[src/rtl/pipe_ctrl_pkg.sv]
// Shared encodings, control bundle and helpers for the pipelined control/hazard unit.
package pipe_ctrl_pkg;

    localparam int ALU_W = 6;
    localparam int RA_W  = 5;

    localparam logic [ALU_W-1:0] ALU_ADDU = 6'd0;
    localparam logic [ALU_W-1:0] ALU_SUBU = 6'd1;
    localparam logic [ALU_W-1:0] ALU_ADD  = 6'd2;
    localparam logic [ALU_W-1:0] ALU_AND  = 6'd3;
    localparam logic [ALU_W-1:0] ALU_OR   = 6'd4;
    localparam logic [ALU_W-1:0] ALU_SLT  = 6'd5;
    localparam logic [ALU_W-1:0] ALU_LUI  = 6'd6;

    localparam logic [5:0] OP_RTYPE = 6'b000000;
    localparam logic [5:0] OP_J     = 6'b000010;
    localparam logic [5:0] OP_JAL   = 6'b000011;
    localparam logic [5:0] OP_BEQ   = 6'b000100;
    localparam logic [5:0] OP_BNE   = 6'b000101;
    localparam logic [5:0] OP_ADDI  = 6'b001000;
    localparam logic [5:0] OP_ADDIU = 6'b001001;
    localparam logic [5:0] OP_ANDI  = 6'b001100;
    localparam logic [5:0] OP_ORI   = 6'b001101;
    localparam logic [5:0] OP_LUI   = 6'b001111;
    localparam logic [5:0] OP_LW    = 6'b100011;
    localparam logic [5:0] OP_SW    = 6'b101011;

    localparam logic [5:0] FN_JR   = 6'b001000;
    localparam logic [5:0] FN_ADD  = 6'b100000;
    localparam logic [5:0] FN_ADDU = 6'b100001;
    localparam logic [5:0] FN_SUBU = 6'b100011;
    localparam logic [5:0] FN_AND  = 6'b100100;
    localparam logic [5:0] FN_OR   = 6'b100101;
    localparam logic [5:0] FN_SLT  = 6'b101010;

    localparam logic [1:0] NPC_SEQ  = 2'b00;
    localparam logic [1:0] NPC_JUMP = 2'b01;
    localparam logic [1:0] NPC_JR   = 2'b10;
    localparam logic [1:0] NPC_BR   = 2'b11;

    localparam logic [1:0] WD_ALU  = 2'b00;
    localparam logic [1:0] WD_MEM  = 2'b01;
    localparam logic [1:0] WD_LINK = 2'b10;

    typedef struct packed {
        logic             reg_write;
        logic             mem_write;
        logic             is_load;
        logic             is_bne;
        logic             s_b;
        logic [1:0]       s_npc;
        logic [ALU_W-1:0] alu_ctrl;
        logic [1:0]       s_data_write;
        logic [RA_W-1:0]  waddr;
    } ctrl_t;

    localparam ctrl_t BUBBLE = '{
        reg_write:    1'b0,
        mem_write:    1'b0,
        is_load:      1'b0,
        is_bne:       1'b0,
        s_b:          1'b0,
        s_npc:        NPC_SEQ,
        alu_ctrl:     ALU_ADD,
        s_data_write: WD_ALU,
        waddr:        '0
    };

    // The younger producer (EX) wins over the older one (MEM).
    function automatic logic [1:0] fwd_sel(input logic [RA_W-1:0] src,
                                           input ctrl_t ex, input ctrl_t mem);
        if (ex.reg_write && ex.waddr == src)
            return 2'b01;
        if (mem.reg_write && mem.waddr == src)
            return 2'b10;
        return 2'b00;
    endfunction

    function automatic logic src_hit(input logic used, input logic [RA_W-1:0] src,
                                     input ctrl_t stage);
        return used && stage.reg_write && stage.waddr == src;
    endfunction

endpackage

[src/rtl/pipe_ctrl_unit_ctrl_decode.sv]
// Combinational ID-stage decoder: instruction word to control bundle and source usage.
module ctrl_decode
    import pipe_ctrl_pkg::*;
(
    input  logic [31:0] instr,
    output ctrl_t       ctrl,
    output logic        s_ext,
    output logic        use_rs,
    output logic        use_rt
);

    logic [5:0]      op;
    logic [5:0]      funct;
    logic [RA_W-1:0] rt;
    logic [RA_W-1:0] rd;
    logic            unused_bits;

    assign op          = instr[31:26];
    assign rt          = instr[20:16];
    assign rd          = instr[15:11];
    assign funct       = instr[5:0];
    assign unused_bits = ^{instr[25:21], instr[10:6]};

    always_comb begin
        ctrl   = BUBBLE;
        s_ext  = 1'b1;
        use_rs = 1'b0;
        use_rt = 1'b0;
        case (op)
            OP_RTYPE: begin
                ctrl.reg_write = 1'b1;
                ctrl.waddr     = rd;
                use_rs         = 1'b1;
                use_rt         = 1'b1;
                case (funct)
                    FN_ADDU: ctrl.alu_ctrl = ALU_ADDU;
                    FN_SUBU: ctrl.alu_ctrl = ALU_SUBU;
                    FN_ADD:  ctrl.alu_ctrl = ALU_ADD;
                    FN_AND:  ctrl.alu_ctrl = ALU_AND;
                    FN_OR:   ctrl.alu_ctrl = ALU_OR;
                    FN_SLT:  ctrl.alu_ctrl = ALU_SLT;
                    FN_JR: begin
                        ctrl.reg_write = 1'b0;
                        ctrl.waddr     = '0;
                        ctrl.s_npc     = NPC_JR;
                        use_rt         = 1'b0;
                    end
                    default: begin
                        ctrl   = BUBBLE;
                        use_rs = 1'b0;
                        use_rt = 1'b0;
                    end
                endcase
            end
            OP_ADDI, OP_ADDIU, OP_ANDI, OP_ORI, OP_LUI, OP_LW: begin
                ctrl.reg_write = 1'b1;
                ctrl.waddr     = rt;
                ctrl.s_b       = 1'b1;
                use_rs         = (op != OP_LUI);
                s_ext          = !(op == OP_ANDI || op == OP_ORI || op == OP_LUI);
                case (op)
                    OP_ADDI:  ctrl.alu_ctrl = ALU_ADD;
                    OP_ADDIU: ctrl.alu_ctrl = ALU_ADDU;
                    OP_ANDI:  ctrl.alu_ctrl = ALU_AND;
                    OP_ORI:   ctrl.alu_ctrl = ALU_OR;
                    OP_LUI:   ctrl.alu_ctrl = ALU_LUI;
                    default: begin
                        ctrl.alu_ctrl     = ALU_ADDU;
                        ctrl.is_load      = 1'b1;
                        ctrl.s_data_write = WD_MEM;
                    end
                endcase
            end
            OP_SW: begin
                ctrl.mem_write = 1'b1;
                ctrl.s_b       = 1'b1;
                ctrl.alu_ctrl  = ALU_ADDU;
                use_rs         = 1'b1;
                use_rt         = 1'b1;
            end
            OP_J: ctrl.s_npc = NPC_JUMP;
            OP_JAL: begin
                ctrl.s_npc        = NPC_JUMP;
                ctrl.reg_write    = 1'b1;
                ctrl.waddr        = 5'd31;
                ctrl.s_data_write = WD_LINK;
            end
            OP_BEQ, OP_BNE: begin
                ctrl.s_npc    = NPC_BR;
                ctrl.alu_ctrl = ALU_ADD;
                ctrl.is_bne   = (op == OP_BNE);
                use_rs        = 1'b1;
                use_rt        = 1'b1;
            end
            default: ;
        endcase
        // r0 is hardwired, so a write to it must never look like a producer.
        if (ctrl.waddr == '0)
            ctrl.reg_write = 1'b0;
    end

endmodule

[src/rtl/pipe_ctrl_unit.sv]
// Pipelined control and hazard unit: ID decode, ID/EX-EX/MEM-MEM/WB bundle registers,
// load-use / RAW stall, forwarding selects and EX-stage redirect with flush.
module pipe_ctrl_unit
    import pipe_ctrl_pkg::*;
#(
    parameter bit FWD_EN   = 1'b1,
    parameter int ALU_OP_W = 6,
    parameter int REG_AW   = 5
) (
    input  logic                clk,
    input  logic                reset,
    input  logic [31:0]         id_instr,
    input  logic                ex_cond,
    output logic                id_s_ext,
    output logic                stall,
    output logic                flush,
    output logic                ex_redirect,
    output logic [1:0]          ex_s_npc,
    output logic [ALU_OP_W-1:0] ex_alu_ctrl,
    output logic                ex_s_b,
    output logic [1:0]          ex_fwd_a,
    output logic [1:0]          ex_fwd_b,
    output logic                mem_write,
    output logic                wb_reg_write,
    output logic [1:0]          wb_s_data_write,
    output logic [REG_AW-1:0]   wb_waddr
);

    ctrl_t           id_ctrl;
    ctrl_t           ex_ctrl;
    ctrl_t           mem_ctrl;
    ctrl_t           wb_ctrl;
    logic            use_rs;
    logic            use_rt;
    logic [RA_W-1:0] rs;
    logic [RA_W-1:0] rt;
    logic [1:0]      fwd_a;
    logic [1:0]      fwd_b;
    logic [1:0]      fwd_a_q;
    logic [1:0]      fwd_b_q;
    logic            load_use;
    logic            raw_any;
    logic            branch_taken;
    logic            unused_ctrl;

    ctrl_decode u_decode (
        .instr  (id_instr),
        .ctrl   (id_ctrl),
        .s_ext  (id_s_ext),
        .use_rs (use_rs),
        .use_rt (use_rt)
    );

    assign rs = id_instr[25:21];
    assign rt = id_instr[20:16];

    always_comb begin
        fwd_a = 2'b00;
        fwd_b = 2'b00;
        if (FWD_EN) begin
            fwd_a = fwd_sel(rs, ex_ctrl, mem_ctrl);
            fwd_b = fwd_sel(rt, ex_ctrl, mem_ctrl);
        end
    end

    assign load_use = ex_ctrl.is_load && ex_ctrl.waddr != '0 &&
                      ((use_rs && ex_ctrl.waddr == rs) || (use_rt && ex_ctrl.waddr == rt));

    // Without forwarding the register file is read before WB writes it, so WB counts too.
    assign raw_any = src_hit(use_rs, rs, ex_ctrl)  || src_hit(use_rt, rt, ex_ctrl)  ||
                     src_hit(use_rs, rs, mem_ctrl) || src_hit(use_rt, rt, mem_ctrl) ||
                     src_hit(use_rs, rs, wb_ctrl)  || src_hit(use_rt, rt, wb_ctrl);

    assign branch_taken = ex_ctrl.is_bne ? ~ex_cond : ex_cond;
    assign ex_redirect  = (ex_ctrl.s_npc == NPC_JUMP) || (ex_ctrl.s_npc == NPC_JR) ||
                          (ex_ctrl.s_npc == NPC_BR && branch_taken);
    assign flush        = ex_redirect;
    assign stall        = (FWD_EN ? load_use : raw_any) && !ex_redirect;

    // Reset wins over stall/flush; stall and redirect both drop a bubble into ID/EX.
    always_ff @(posedge clk) begin
        if (!reset) begin
            ex_ctrl  <= BUBBLE;
            mem_ctrl <= BUBBLE;
            wb_ctrl  <= BUBBLE;
            fwd_a_q  <= 2'b00;
            fwd_b_q  <= 2'b00;
        end else begin
            if (stall || ex_redirect) begin
                ex_ctrl <= BUBBLE;
                fwd_a_q <= 2'b00;
                fwd_b_q <= 2'b00;
            end else begin
                ex_ctrl <= id_ctrl;
                fwd_a_q <= fwd_a;
                fwd_b_q <= fwd_b;
            end
            mem_ctrl <= ex_ctrl;
            wb_ctrl  <= mem_ctrl;
        end
    end

    assign ex_s_npc        = ex_ctrl.s_npc;
    assign ex_alu_ctrl     = ALU_OP_W'(ex_ctrl.alu_ctrl);
    assign ex_s_b          = ex_ctrl.s_b;
    assign ex_fwd_a        = fwd_a_q;
    assign ex_fwd_b        = fwd_b_q;
    assign mem_write       = mem_ctrl.mem_write;
    assign wb_reg_write    = wb_ctrl.reg_write;
    assign wb_s_data_write = wb_ctrl.s_data_write;
    assign wb_waddr        = REG_AW'(wb_ctrl.waddr);

    assign unused_ctrl = ^{wb_ctrl.mem_write, wb_ctrl.is_load, wb_ctrl.is_bne, wb_ctrl.s_b,
                           wb_ctrl.s_npc, wb_ctrl.alu_ctrl};

endmodule
[config.mk]
export PLATFORM = asap7
export DESIGN_NAME = pipe_ctrl_unit
export DESIGN_NICKNAME = d
export VERILOG_FILES = /design/src/rtl/pipe_ctrl_pkg.sv /design/src/rtl/pipe_ctrl_unit_ctrl_decode.sv /design/src/rtl/pipe_ctrl_unit.sv
export SDC_FILE = /design/constraint.sdc
export NUM_CORES = 1
export LEC_CHECK = 0
export BUFFER_PORTS_ARGS = -buffer_cell BUFx2_ASAP7_75t_R
export CAP_MARGIN = 20
export CORE_MARGIN = 1.5
export CORE_UTILIZATION = 54
export CORNER = TC
export DETAILED_ROUTE_END_ITERATION = 12
export PLACE_DENSITY = 0.81
export SETUP_SLACK_MARGIN = 40.0
export SLEW_MARGIN = 20
export SYNTH_ARGS = -nofsm -noshare
export SYNTH_HDL_FRONTEND = slang
export SYNTH_HIERARCHICAL = 1
export SYNTH_MINIMUM_KEEP_SIZE = 0
export SYNTH_SLANG_ARGS = --single-unit
[constraint.sdc]
# times in ps, capacitances in fF
create_clock -name clk -period 350 [get_ports clk]
set_input_delay 17.5 -clock clk [delete_from_list [all_inputs] [get_ports clk]]
set_output_delay 17.5 -clock clk [all_outputs]
set_load 10 [all_outputs]
== Word level (Yosys, flattened, before mapping) ==
Index checks and enable logic that the tools add are counted.

* Register bits: 41
* Input port bits: 35
* Output and inout port bits: 26
* Logic and storage cells: 114

* Eq/ne operators: 26
* Mux-type cells: 32
* Bitwise gates (word level): 4
* Reduce and logical (&&, ||, !) cells: 34

{| class="wikitable"
|+ Operators by type and width
! operator !! number
|-
| 6-bit equality test (second input constant) || 8
|-
| 6-bit by 4-bit equality test with 1-bit output (second input constant) || 6
|-
| 7-bit case mux with 3 select lines || 1
|-
| 7-bit OR reduction || 3
|-
| 5-bit equality test || 4
|-
| 2-bit two-way mux || 9
|-
| 3-bit case mux with 5 select lines || 1
|-
| 1-bit two-way mux || 14
|-
| 6-bit by 2-bit equality test with 1-bit output (second input constant) || 2
|-
| 6-bit by 3-bit equality test with 1-bit output (second input constant) || 2
|-
| 3-bit case mux with 4 select lines || 1
|-
| 3-bit OR reduction || 4
|-
| 6-bit OR reduction || 2
|-
| 1-bit logical AND || 10
|-
| 3-bit case mux with 3 select lines || 1
|-
| 6-bit zero test || 1
|-
| 1-bit logical OR || 6
|-
| 6-bit by 4-bit inequality test with 1-bit output (second input constant) || 1
|-
| 2-bit case mux with 3 select lines || 1
|-
| 2-bit OR reduction || 3
|-
| 5-bit zero test || 1
|-
| 5-bit two-way mux || 1
|-
| 5-bit nonzero test || 1
|-
| 5-bit OR reduction || 1
|-
| other kinds (6) || 12
|}

== Logic depth before layout (Yosys ltp) ==
Gate-level depths: netlist of the first run.

* Depth after elaboration: 10
* Gate-level depth with buffers: 11
* Gate-level depth less buffers: 9

== Modules after synthesis ==
The synthesis of the first run kept the hierarchy.

{| class="wikitable"
|+ Modules (own cells, without submodules)
! module !! times used !! cells an instance !! area each (um^2) !! seq. area each (um^2)
|-
| pipe_ctrl_unit || 1 || 160 || 24.451 || 11.956
|-
| ctrl_decode || 1 || 82 || 7.844 || 0.000
|}

== Worst setup path before layout of the first run ==
OpenSTA, ideal clock, no wires.

* Path type: in2reg
* Start: in id_instr[26]
* End: reg ex_ctrl (netlist bit ex_alu_ctrl[1])
* Setup time: 20.2 ps
* Data arrival time: 303.1 ps
* Data required time: 329.8 ps
* Setup slack: 26.7 ps
* Stages on the path: 11
* Buffers on the path: 2
* Path through: BUFx3 -> OR4x1 -> OR3x1 -> OR4x1 -> NAND2x1 -> OR3x1 -> AO21x1 -> AO32x2 -> AOI211x1 -> BUFx6f -> NAND2x2

* Longest elaborated chain between the ends: 9
* Elaborated cells between the ends (all ways): 24
* Those cells by class: eq/ne: 10; mux: 4; reduce/logical: 10

{| class="wikitable"
|+ Ends and longest elaborated chain
! what !! line !! source
|-
| start, declared || pipe_ctrl_unit.sv:12 || <nowiki>input logic [31:0] id_instr,</nowiki>
|-
| 6-bit by 4-bit equality test with 1-bit output, or another cell as far along || pipe_ctrl_unit_ctrl_decode.sv:29 || <nowiki>case (op)</nowiki>
|-
| 6-bit OR reduction or 3-bit OR reduction (tied branches) || -- ||
|-
| 1-bit case mux with 3 select lines * || pipe_ctrl_unit_ctrl_decode.sv:29 ||
|-
| named net use_rs || pipe_ctrl_unit.sv:33 || <nowiki>logic use_rs;</nowiki>
|-
| 1-bit logical AND * || pipe_ctrl_unit.sv:67 || <nowiki>((use_rs && ex_ctrl.waddr == rs) || (use_rt && ex_ctrl.waddr == rt));</nowiki>
|-
| 1-bit logical OR * || pipe_ctrl_unit.sv:67 ||
|-
| 1-bit logical AND * || pipe_ctrl_unit.sv:66 || <nowiki>assign load_use = ex_ctrl.is_load && ex_ctrl.waddr != '0 &&</nowiki>
|-
| 1-bit logical AND * || pipe_ctrl_unit.sv:78 || <nowiki>assign stall = (FWD_EN ? load_use : raw_any) && !ex_redirect;</nowiki>
|-
| 1-bit logical OR * || pipe_ctrl_unit.sv:89 || <nowiki>if (stall || ex_redirect) begin</nowiki>
|-
| 2-bit OR reduction (no source line) * || -- ||
|-
| end signal, assigned || pipe_ctrl_unit.sv:94 || <nowiki>ex_ctrl <= id_ctrl;</nowiki>
|-
| end, declared || pipe_ctrl_unit.sv:30 || <nowiki>ctrl_t ex_ctrl;</nowiki>
|}

The timed path passes the listed nets; every way through them passes the cells marked *.
A chain may end at the register's enable or synchronous reset.

== Final worst setup path of the first run ==
* Start: in id_instr[30]
* End: out stall

* Longest elaborated chain between the ends: 7
* Elaborated cells between the ends (all ways): 20
* Those cells by class: eq/ne: 10; mux: 2; reduce/logical: 8

{| class="wikitable"
|+ Ends and longest elaborated chain
! what !! line !! source
|-
| 6-bit by 4-bit equality test with 1-bit output, or another cell as far along || pipe_ctrl_unit_ctrl_decode.sv:29 ||
|-
| 6-bit OR reduction or 3-bit OR reduction (tied branches) || -- ||
|-
| 1-bit case mux with 3 select lines * || pipe_ctrl_unit_ctrl_decode.sv:29 ||
|-
| named net use_rs || pipe_ctrl_unit.sv:33 ||
|-
| 1-bit logical AND * || pipe_ctrl_unit.sv:67 ||
|-
| 1-bit logical OR * || pipe_ctrl_unit.sv:67 ||
|-
| 1-bit logical AND * || pipe_ctrl_unit.sv:66 ||
|-
| 1-bit logical AND * || pipe_ctrl_unit.sv:78 ||
|-
| end, declared || pipe_ctrl_unit.sv:15 || <nowiki>output logic stall,</nowiki>
|}

Marks and branches as above.

==> results by group, run 1 <==
Clock network
  • Root Driver: BUFx2
  • H-tree depth: 2
  • CTS tree: built
  • Worst-skew pair later-pin latency: ~52 ps
  • CTS Buffer Depth: 2
  • Clk sink count: between 40 and 50
  • Worst-path clk slew: 32 ps
  • TritonCTS Buffers: 5

Synth
  • Synth warnings: 33
  • Post-synth top flop: DFFHQNx1
  • Async S/R FF share, synth: 0%
  • Count of state elements after synthesis: between 40 and 50
  • Synth Instances: 242
  • Netlist cell types: 35
  • Avg Cell Area, Syn: 0.133 um^2
  • Post-Syn Area: 32.3 um^2
  • Sequential area share after synthesis: between 30 and 40%

Route
  • Avg WL per Cell: ~1.4 um
  • Via count: 2019
  • Initial DRT Pass Iterations: 2
  • Final ANT Viol Nets: 0
  • DRT Wirelength: a little over 500 um
  • Initial drt markers: a little over 40
  • Vias per cell: 5.70
  • DRC: 0

Power
  • Worst VDD drop: 1570 uV
  • Lkg Pwr: 35.4 nW
  • Total power: 254 uW
  • Pwr dens: 6700 nW/um^2

Finish
  • Layout cell share with drive strength beyond 1: 47.0%
  • Fillers: roughly 300
  • Area of the multi-input gates: 16.1 um^2
  • Fin util: 65.3%
  • Diodes inserted: 0
  • Final Net Count: 333
  • Area growth syn-to-layout: 17.2%
  • Sequential cell area: about 12 um^2

Floorplanning
  • Die area: roughly 120 um^2
  • # rows: 28
  • Chip width: 10.7 um
  • Core area: 58.0 um^2
  • Die Ht: 10.7 um
  • Initial Util: 55.7%
  • Num ports: 61

Critical path
  • Worst EP required: 333 ps
  • Worst Setup Start Kind: input port
  • Setup crit end kind: primary output
  • Crit Path Category: input port to primary output
  • Arrival time at the worst endpoint: 290 ps
  • R2R Setup Slk: 44 ps
  • Crit path max fanout: 5

STA
  • Pins over their slew limit: 0
  • Final min period: 308 ps
  • Worst slew pin tran: 94.0 ps
  • Clock Skews: 4.53 ps
  • Setup TNS: 0 ps
  • Final setup viols: 0
  • Final Hold Vio Count: 0
  • RSZ-0062 raised after global routing: yes
  • Rel. slew slack: 70.6%
  • Hold Slack: 5.73 ps
  • Max frequency: between 3 and 4 GHz
  • Crit share post-route: 87.9%

GRT
  • Largest net degree at the start of global routing: 18
  • Vias in the first global route: around 2000
  • GRT overflow: 0
  • GRT Total Usage: 5.52%
  • First-pass GRT wire length: 812 um

Place
  • Gpl congestion: around 0.54
  • Port bufs: 55
  • DP Wirelength: 439 um

Status
  • Status: finished, final reports clean

Hold path
  • Hold WC Path Type: input port to flip-flop

Job
  • Maxcap violations: 0
-- worst paths after layout --
check,startpoint,cells past startpoint,end
hold reg to reg,ex_ctrl[18],1,mem_write
setup / recovery,id_instr[30],10,stall
setup reg to reg,ex_ctrl[2],7,ex_ctrl[17]
hold / removal,id_instr[5],4,ex_s_npc[1]
-- state kept, by name (all words and copies together), names as in the netlist --
signal,count
wb_reg_write,1
mem_write,1
ex_fwd_a,2
ex_alu_ctrl,6
ex_fwd_b,2
wb_waddr,5
ex_ctrl,11
mem_ctrl,8
ex_s_npc,2
wb_s_data_write,2
ex_s_b,1
-- area by class of cell --
class / count / area share (%)
clock buffer: 7 / 1.46
inverter: 38 / 4.58
multi-input combinational: 135 / 42.5
sequential: 41 / 31.6
tap: 56 / 4.31
tie: 3 / 0.347
timing repair buffer: 74 / 15.2
-- Yosys cell counts, types with 3 or more instances --
cell / count / share of area [%]
AND2x2: 9 / 2.4
AND2x4: 19 / 8.6
AND3x1: 7 / 1.9
AND4x1: 10 / 3.2
AND5x1: 3 / 1.1
AO21x1: 3 / 0.81
AO221x1: 6 / 2.7
BUFx2: 16 / 3.6
BUFx3: 5 / 1.4
BUFx6f: 6 / 2.7
DFFHQNx1: 41 / 37
INVx1: 35 / 4.7
NAND2x1: 5 / 1.4
NOR2x1: 21 / 5.7
OA211x2: 5 / 1.8
OA21x2: 3 / 0.95
OR2x2: 4 / 1.1
OR3x1: 4 / 1.1
OR4x1: 5 / 1.6
XOR2x1: 7 / 3.8
XOR2x2: 11 / 5.5
-- cell families after synthesis --
kind of cell           count (synthesis)  share of synthesized area (%)
AND/OR/NAND/NOR                       91                           30.2
buffers and inverters                 65                           13.0
flip-flops                            41                           37.0
AO/OA/AOI/OAI                         24                           9.35
XOR/XNOR                              20                           10.3
other                                  1                          0.135
-- through the flow --
stage | setup WS, ps | instance area, um^2 | instances
finish | 42.2 | 37.8 | 354
global placement | 11.7 | 36.4 | 337
detailed placement | 10.4 | 36.4 | 337
CTS | 39.7 | 37.7 | 352
floorplan | 31.5 | 32.7 | 244
global route | 34.9 | 37.8 | 354
-- where the power goes --
group	leakage (nW)	total (mW)	switching, mW	internal (mW)
Clock	0.546	0.0629	0.0403	0.0226
Sequential	9.02	0.142	0.00142	0.141
Combinational	25.8	0.0488	0.0259	0.0229
-- layout by cell type, fill, tap and decap left out --
cell type / synthesis / final
OR5x1: 1 / 1
AO32x1: 2 / 2
AO32x2: 1 / 1
BUFx3: 5 / 15
NAND2x1: 5 / 5
AND5x2: 1 / 1
OA21x2: 3 / 3
OA31x2: 1 / 1
NAND2x2: 1 / 1
NOR2x1: 21 / 21
OAI21x1: 2 / 2
AO221x1: 6 / 6
AND2x2: 9 / 9
BUFx6f: 6 / 2
AND3x1: 7 / 7
OR2x2: 4 / 4
XOR2x1: 7 / 7
DFFHQNx1: 41 / 41
NAND3x1: 1 / 1
OA211x2: 5 / 5
INVx1: 35 / 35
XNOR2x2: 1 / 1
AND4x1: 10 / 10
XOR2x2: 11 / 11
BUFx4f: 0 / 1
AO21x1: 3 / 3
OR3x1: 4 / 4
INVx2: 2 / 2
TIELOx1: 1 / 3
AND2x4: 19 / 19
XNOR2x1: 1 / 1
INVx4: 1 / 1
AND5x1: 3 / 3
AOI211x1: 1 / 1
BUFx2: 16 / 63
OR4x1: 5 / 5
-- per-layer routing --
metal / global-route usage [%] / up-vias / wire (um)
M2: 9.54 / 1025 / 173
M5: 2.69 / 0 / 31
M1: - / 862 / -
M3: 11.8 / 102 / 249
M7: 0 / - / 0
M6: 0 / 0 / 0
M4: 2.89 / 30 / 53
-- worst max-delay path, cell delays in order --
cell	delay [ps]
BUFx2	21
OR4x1	43
OR3x1	35
OR4x1	37
NAND2x1	19
OR3x1	18
AO21x1	15
AO32x2	29
AND3x1	29
BUFx6f	25
-- repair_timing --
item | CTS | global route
gates resized for setup | 3 | 0
endpoints found under the hold margin | 2 | 1
endpoints found under the setup margin | 1 | 10
setup buffers | 6 | 1
hold buffers | 2 | 1
pin swaps | 4 | 0
Note: power is estimated with default switching activity, not from simulation.
==> run 2: changes to the inputs <==
--- a/config.mk
+++ b/config.mk
@@ -5,13 +5,13 @@
 export SDC_FILE = /design/constraint.sdc
 export NUM_CORES = 1
 export LEC_CHECK = 0
-export BUFFER_PORTS_ARGS = -buffer_cell BUFx2_ASAP7_75t_R
 export CAP_MARGIN = 20
 export CORE_MARGIN = 1.5
-export CORE_UTILIZATION = 54
+export CORE_UTILIZATION = 55
 export CORNER = TC
 export DETAILED_ROUTE_END_ITERATION = 12
-export PLACE_DENSITY = 0.81
+export DONT_BUFFER_PORTS = 1
+export PLACE_DENSITY = 0.73
 export SETUP_SLACK_MARGIN = 40.0
 export SLEW_MARGIN = 20
 export SYNTH_ARGS = -nofsm -noshare
==> results by group, run 2 (synthesis results as in run 1) <==
Status
  • Status: finished, final reports clean

Route
  • Initial drt markers: 31 (-24%)
  • DRT Wirelength: 498 um (-2.0%)
  • Final ANT Viol Nets: 0 (unchanged)
  • Vias per cell: 5.97 (+4.8%)
  • Via count: 1882 (-6.8%)
  • DRC: 0 (unchanged)
  • M2 wire length: 186 um (+7.5%)
  • Avg WL per Cell: 1.58 um (+10%)
  • Initial DRT Pass Iterations: 3 (+1)
  • Wire length on M4: 56 um (+5.7%)
  • Routed M3 length: 213 um (-14%)

Clock network
  • Root Driver: BUFx2
  • CTS tree: built
  • Worst-path clk slew: 33 ps (about the same)
  • H-tree depth: 2 (unchanged)
  • Clk sink count: 41 (unchanged)
  • Worst-skew pair later-pin latency: 53 ps (about the same)
  • TritonCTS Buffers: 5 (unchanged)
  • CTS Buffer Depth: 2 (unchanged)

Critical path
  • Arrival time at the worst endpoint: 283 ps (-7 ps)
  • CP top delay family: simple AND/OR/NAND/NOR gates
  • Setup crit end kind: primary output
  • Crit path max fanout: 4 (-1)
  • Worst EP required: 333 ps (about the same)
  • Max incr delay on CP: 76 ps (+33 ps)
  • Crit Path Category: flip-flop to primary output
  • Slowest CP cell: DFFHQNx1
  • Worst Setup Start Kind: flip-flop
  • CP cell instances: XOR2x1, AND5x2, AO32x2, AND3x4
  • Worst Path Buf+Inv: 0 (-2)

Finish
  • Commonest non-fill, non-tap cell in the layout: DFFHQNx1
  • Largest register by flop count: ex_ctrl
  • Fin util: 63.1% (-2.2 points)
  • Fillers: 292 (-3.9%)
  • Area of the multi-input gates: 16.2 um^2 (+0.73%)
  • Area growth syn-to-layout: 8.49%
  • Max reg flops: 11 (unchanged)
  • Final Net Count: 296 (-11%)
  • Diodes inserted: 0 (unchanged)
  • Finished Layout Cells: 315 (-11%)
  • Commonest non-fill, non-tap cells in the layout: DFFHQNx1 (40), INVx1 (35), BUFx2 (35)
  • Layout cell share with drive strength beyond 1: 40.2% (-6.7 points)
  • Layout Cell Area excl Fill: 35.0 um^2 (-7.4%)
  • Sequential cell area: 12.0 um^2 (+0.12%)

STA
  • Rel. slew slack: 69.5% (-1.2 points)
  • RSZ-0062 raised after global routing: no
  • Max frequency: 3.32 GHz (+2.3%)
  • Final min period: 301 ps (-6.84 ps)
  • Final setup viols: 0 (unchanged)
  • Pins over their slew limit: 0 (unchanged)
  • Worst slew pin tran: 97.8 ps (+3.76 ps)
  • Setup TNS: 0 ps (unchanged)
  • Crit share post-route: 86.0% (-2.0 points)
  • Hold Slack: 2.03 ps (-3.71 ps)
  • Clock Skews: 4.67 ps (+0.141 ps)
  • Final Hold Vio Count: 0 (unchanged)
  • Fin worst setup slack: 49.1 ps (+6.84 ps)

Place
  • Placed Area: 31.9 um^2 (-12%)
  • Port bufs: 0 (-100%)
  • DP Wirelength: 396 um (-9.8%)
  • Gpl congestion: 0.528 (-1.6%)
  • Placed Cells: 275 (-18%)
  • Worst slack, placed: 34.9 ps (+24.5 ps)

Job
  • Maxcap violations: 0 (unchanged)

Power
  • Lkg Pwr: 31.6 nW (-11%)
  • Worst VDD drop: 1500 uV (-4.3%)
  • Pwr dens: 6970 nW/um^2 (+3.9%)
  • Total power: 244 uW (-3.8%)

Floorplanning
  • Die Ht: 10.7 um (-0.66%)
  • Num ports: 61 (unchanged)
  • # rows: 27 (-3.6%)
  • Die area: 114 um^2 (-1.3%)
  • Initial Util: 58.2% (+2.5 points)
  • Core area: 55.5 um^2 (-4.3%)
  • Chip width: 10.7 um (-0.66%)

GRT
  • GRT Total Usage: 5.43% (-0.081 points)
  • GRT overflow: 0 (unchanged)
  • First-pass GRT wire length: 783 um (-3.6%)
  • Vias in the first global route: 1787 (-12%)
  • Largest net degree at the start of global routing: 22 (+4)

Hold path
  • Hold WC Path Type: input port to flip-flop
-- run 2: cell types whose count changed in the layout (fill, tap and decap cells not counted), sizes merged --
cell | before | now
BUF | 81 | 44
-- run 2: worst reg2reg max path, stage by stage, from the launching register on --
cell	delay, ps
DFFHQNx1	73
XOR2x2	37
OA211x2	38
AO32x2	41
AOI211x1	20
BUFx6f	36
AND2x4	31
-- run 2: worst paths after layout --
kind / from / to / slack (ps) / cells past startpoint
min: ex_cond / ex_fwd_b[1] / 2 / 4
min reg2reg: ex_ctrl[5] / mem_ctrl[5] / 44 / 1
max: ex_ctrl[3] / stall / 49 / 4
max reg2reg: ex_ctrl[2] / ex_alu_ctrl[2] / 63 / 6
-- run 2: power by group --
| part | switching [mW] | leakage (nW) | internal, mW |
|---|---|---|---|
| combinational | 0.0205 | 22.0 | 0.0188 |
| sequential | 0.00142 | 9.07 | 0.141 |
| clock | 0.0401 | 0.546 | 0.0226 |
-- run 2: what timing repair did --
| action | CTS | global route |
|---|---|---|
| setup buffers | 1 | 3 |
| resized for setup | 2 | 1 |
| endpoints found under the setup margin | 1 | 1 |
| hold endpoints to repair | 34 | 2 |
| hold buffers | 28 | 1 |
| pin swaps | 0 | 3 |
-- run 2: cell type report --
class,instances,area share [%]
clock buffer,7,1.58
inverter,38,4.95
sequential,41,34.2
timing repair buffer,37,8.20
tap,54,4.49
tie,3,0.375
multi-input combinational,135,46.2
-- run 2: per-layer routing --
metal	global-route usage, %	vias to the layer above	part of all wire (%)
M1	-	789	-
M2	11.1	940	37
M3	9.82	124	43
M4	2.62	29	11
M5	3.37	0	8.2
M6	0	0	0
M7	0	-	0
==> run 3: changes to the inputs <==
--- a/config.mk
+++ b/config.mk
@@ -12,6 +12,7 @@
 export DETAILED_ROUTE_END_ITERATION = 12
 export DONT_BUFFER_PORTS = 1
 export PLACE_DENSITY = 0.73
+export REMOVE_ABC_BUFFERS = 1
 export SETUP_SLACK_MARGIN = 40.0
 export SLEW_MARGIN = 20
 export SYNTH_ARGS = -nofsm -noshare
==> results by group, run 3 (synthesis results as in run 1) <==
Finish
  • Fin util: 63.3% (+0.13 points)
  • Final Net Count: 297 (+0.34%)
  • Commonest non-fill, non-tap cells in the layout: DFFHQNx1 (40), BUFx2 (36), INVx1 (35)
  • Diodes inserted: 0 (unchanged)
  • Layout cell share with drive strength beyond 1: 40.5% (+0.23 points)
  • Area growth syn-to-layout: 8.71%
  • Commonest non-fill, non-tap cell in the layout: DFFHQNx1
  • Finished Layout Cells: 316 (+0.32%)
  • Max reg flops: 11 (unchanged)
  • Fillers: 291 (-0.34%)
  • Largest register by flop count: ex_ctrl

Hold path
  • Hold WC Path Type: input port to flip-flop

Clock network
  • Worst-skew pair later-pin latency: 52 ps (about the same)
  • CTS tree: built
  • Clk sink count: 41 (unchanged)
  • TritonCTS Buffers: 5 (unchanged)
  • Worst-path clk slew: 34 ps (about the same)
  • Root Driver: BUFx2
  • H-tree depth: 2 (unchanged)
  • CTS Buffer Depth: 2 (unchanged)

STA
  • RSZ-0062 raised after global routing: no
  • Final Hold Vio Count: 0 (unchanged)
  • Max frequency: 3.33 GHz (about the same)
  • Hold Slack: 1.21 ps (-0.817 ps)
  • Crit share post-route: 85.9% (about the same)
  • Final setup viols: 0 (unchanged)
  • Rel. slew slack: 69.5% (about the same)
  • Worst slew pin tran: 97.8 ps (+0.00581 ps)
  • Final min period: 301 ps (-0.192 ps)
  • Setup TNS: 0 ps (unchanged)
  • Clock Skews: 4.54 ps (-0.137 ps)
  • Pins over their slew limit: 0 (unchanged)

GRT
  • Largest net degree at the start of global routing: 21 (-4.5%)
  • Vias in the first global route: 1806 (+1.1%)
  • GRT overflow: 0 (unchanged)
  • GRT Total Usage: 5.51% (+0.072 points)
  • First-pass GRT wire length: 800 um (+2.2%)

Floorplanning
  • # rows: 27 (unchanged)
  • Initial Util: 58.2% (unchanged)
  • Chip width: 10.7 um (unchanged)
  • Die Ht: 10.7 um (unchanged)
  • Core area: 55.5 um^2 (unchanged)
  • Num ports: 61 (unchanged)
  • Die area: 114 um^2 (unchanged)

Route
  • Initial drt markers: 49 (+58%)
  • Initial DRT Pass Iterations: 2 (-1)
  • DRT Wirelength: 502 um (+0.80%)
  • Avg WL per Cell: 1.59 um (+0.48%)
  • Vias per cell: 5.84 (-2.2%)
  • Via count: 1847 (-1.9%)
  • Final ANT Viol Nets: 0 (unchanged)
  • DRC: 0 (unchanged)

Power
  • Sw Ratio: 25.4% (about the same)
  • Int Power: 183 uW (+0.30%)
  • Total power: 245 uW (+0.32%)
  • Pwr dens: 6970 nW/um^2 (+0.11%)
  • Clk network pwr share: 25.6% (about the same)
  • Total net switching power: 62.2 uW (+0.38%)
  • Gate power share: 16.3% (+0.2 points)
  • Flop pwr share: 58.0% (-0.2 points)
  • Worst VDD drop: 1610 uV (+7.4%)
  • Lkg Pwr: 31.5 nW (-0.27%)

Critical path
  • Crit Path Category: flip-flop to primary output
  • Worst Setup Start Kind: flip-flop
  • Worst EP required: 333 ps (about the same)
  • Arrival time at the worst endpoint: 283 ps (about the same)
  • R2R Setup Slk: 56 ps (-7 ps)
  • Setup crit end kind: primary output
  • Crit path max fanout: 4 (unchanged)

Place
  • DP Wirelength: 394 um (-0.40%)
  • Port bufs: 0 (unchanged)
  • Placed Cells: 276 (+0.36%)
  • Gpl congestion: 0.551 (+4.4%)

Status
  • Status: finished, final reports clean

Job
  • Maxcap violations: 0 (unchanged)
## run 3: cell count changes in the layout (fill, tap and decap cells not counted), sizes merged
cell | before | now
BUF | 44 | 45
## run 3: power by group through the flow
stage	registers, mW	logic [mW]	clock network, mW
after detailed placement	0.148	0.0343	0
after global routing	0.142	0.0417	0.0673
after global placement	0.148	0.0342	0
after CTS	0.142	0.0395	0.0643
final	0.142	0.0400	0.0628
after floorplan	0.148	0.0314	0
## run 3: path summary, 6_finish.rpt
path,end,from,cells past startpoint
max reg2reg,ex_alu_ctrl[2],ex_ctrl[2],6
max,stall,ex_ctrl[2],4
min reg2reg,mem_write,ex_ctrl[18],1
min,ex_fwd_b[1],ex_cond,4
## run 3: cell type report
| cell class | count | area [um^2] | area share (%) |
|---|---|---|---|
| well taps | 54 | 1.57 | 4.49 |
| inverters | 38 | 1.74 | 4.94 |
| clock buffers | 7 | 0.554 | 1.58 |
| flip-flops and latches | 41 | 12.0 | 34.1 |
| multi-input cells | 135 | 16.2 | 46.1 |
| repair buffers | 38 | 2.95 | 8.39 |
| tie cells | 3 | 0.131 | 0.374 |
## run 3: critical path, cell delays in order, from the launching register on
cell      delay [ps]
DFFHQNx1          74
XOR2x2            34
OA211x2           40
AO32x2            42
AND3x4            39
## run 3: what timing repair did
action,4_1_cts,5_1_grt
setup buffers,1,2
hold buffers,28,2
setup endpoints to repair,1,1
gates resized for setup,2,1
hold endpoints to repair,33,2
pin swaps,0,2
## run 3: stage by stage
step	instance area, um^2	worst slack (ps)
floorplan	29.9	-61.3
global placement	32.0	32.1
detailed placement	32.0	31.3
CTS	34.8	42.5
global route	35.1	40.0
finish	35.1	49.3
## run 3: per-layer routing
layer | track usage [%] | routed length [um]
M2 | 10.8 | 189
M5 | 2.93 | 37
M6 | 0 | 0
M7 | 0 | 0
M4 | 3.05 | 62
M3 | 10.3 | 213
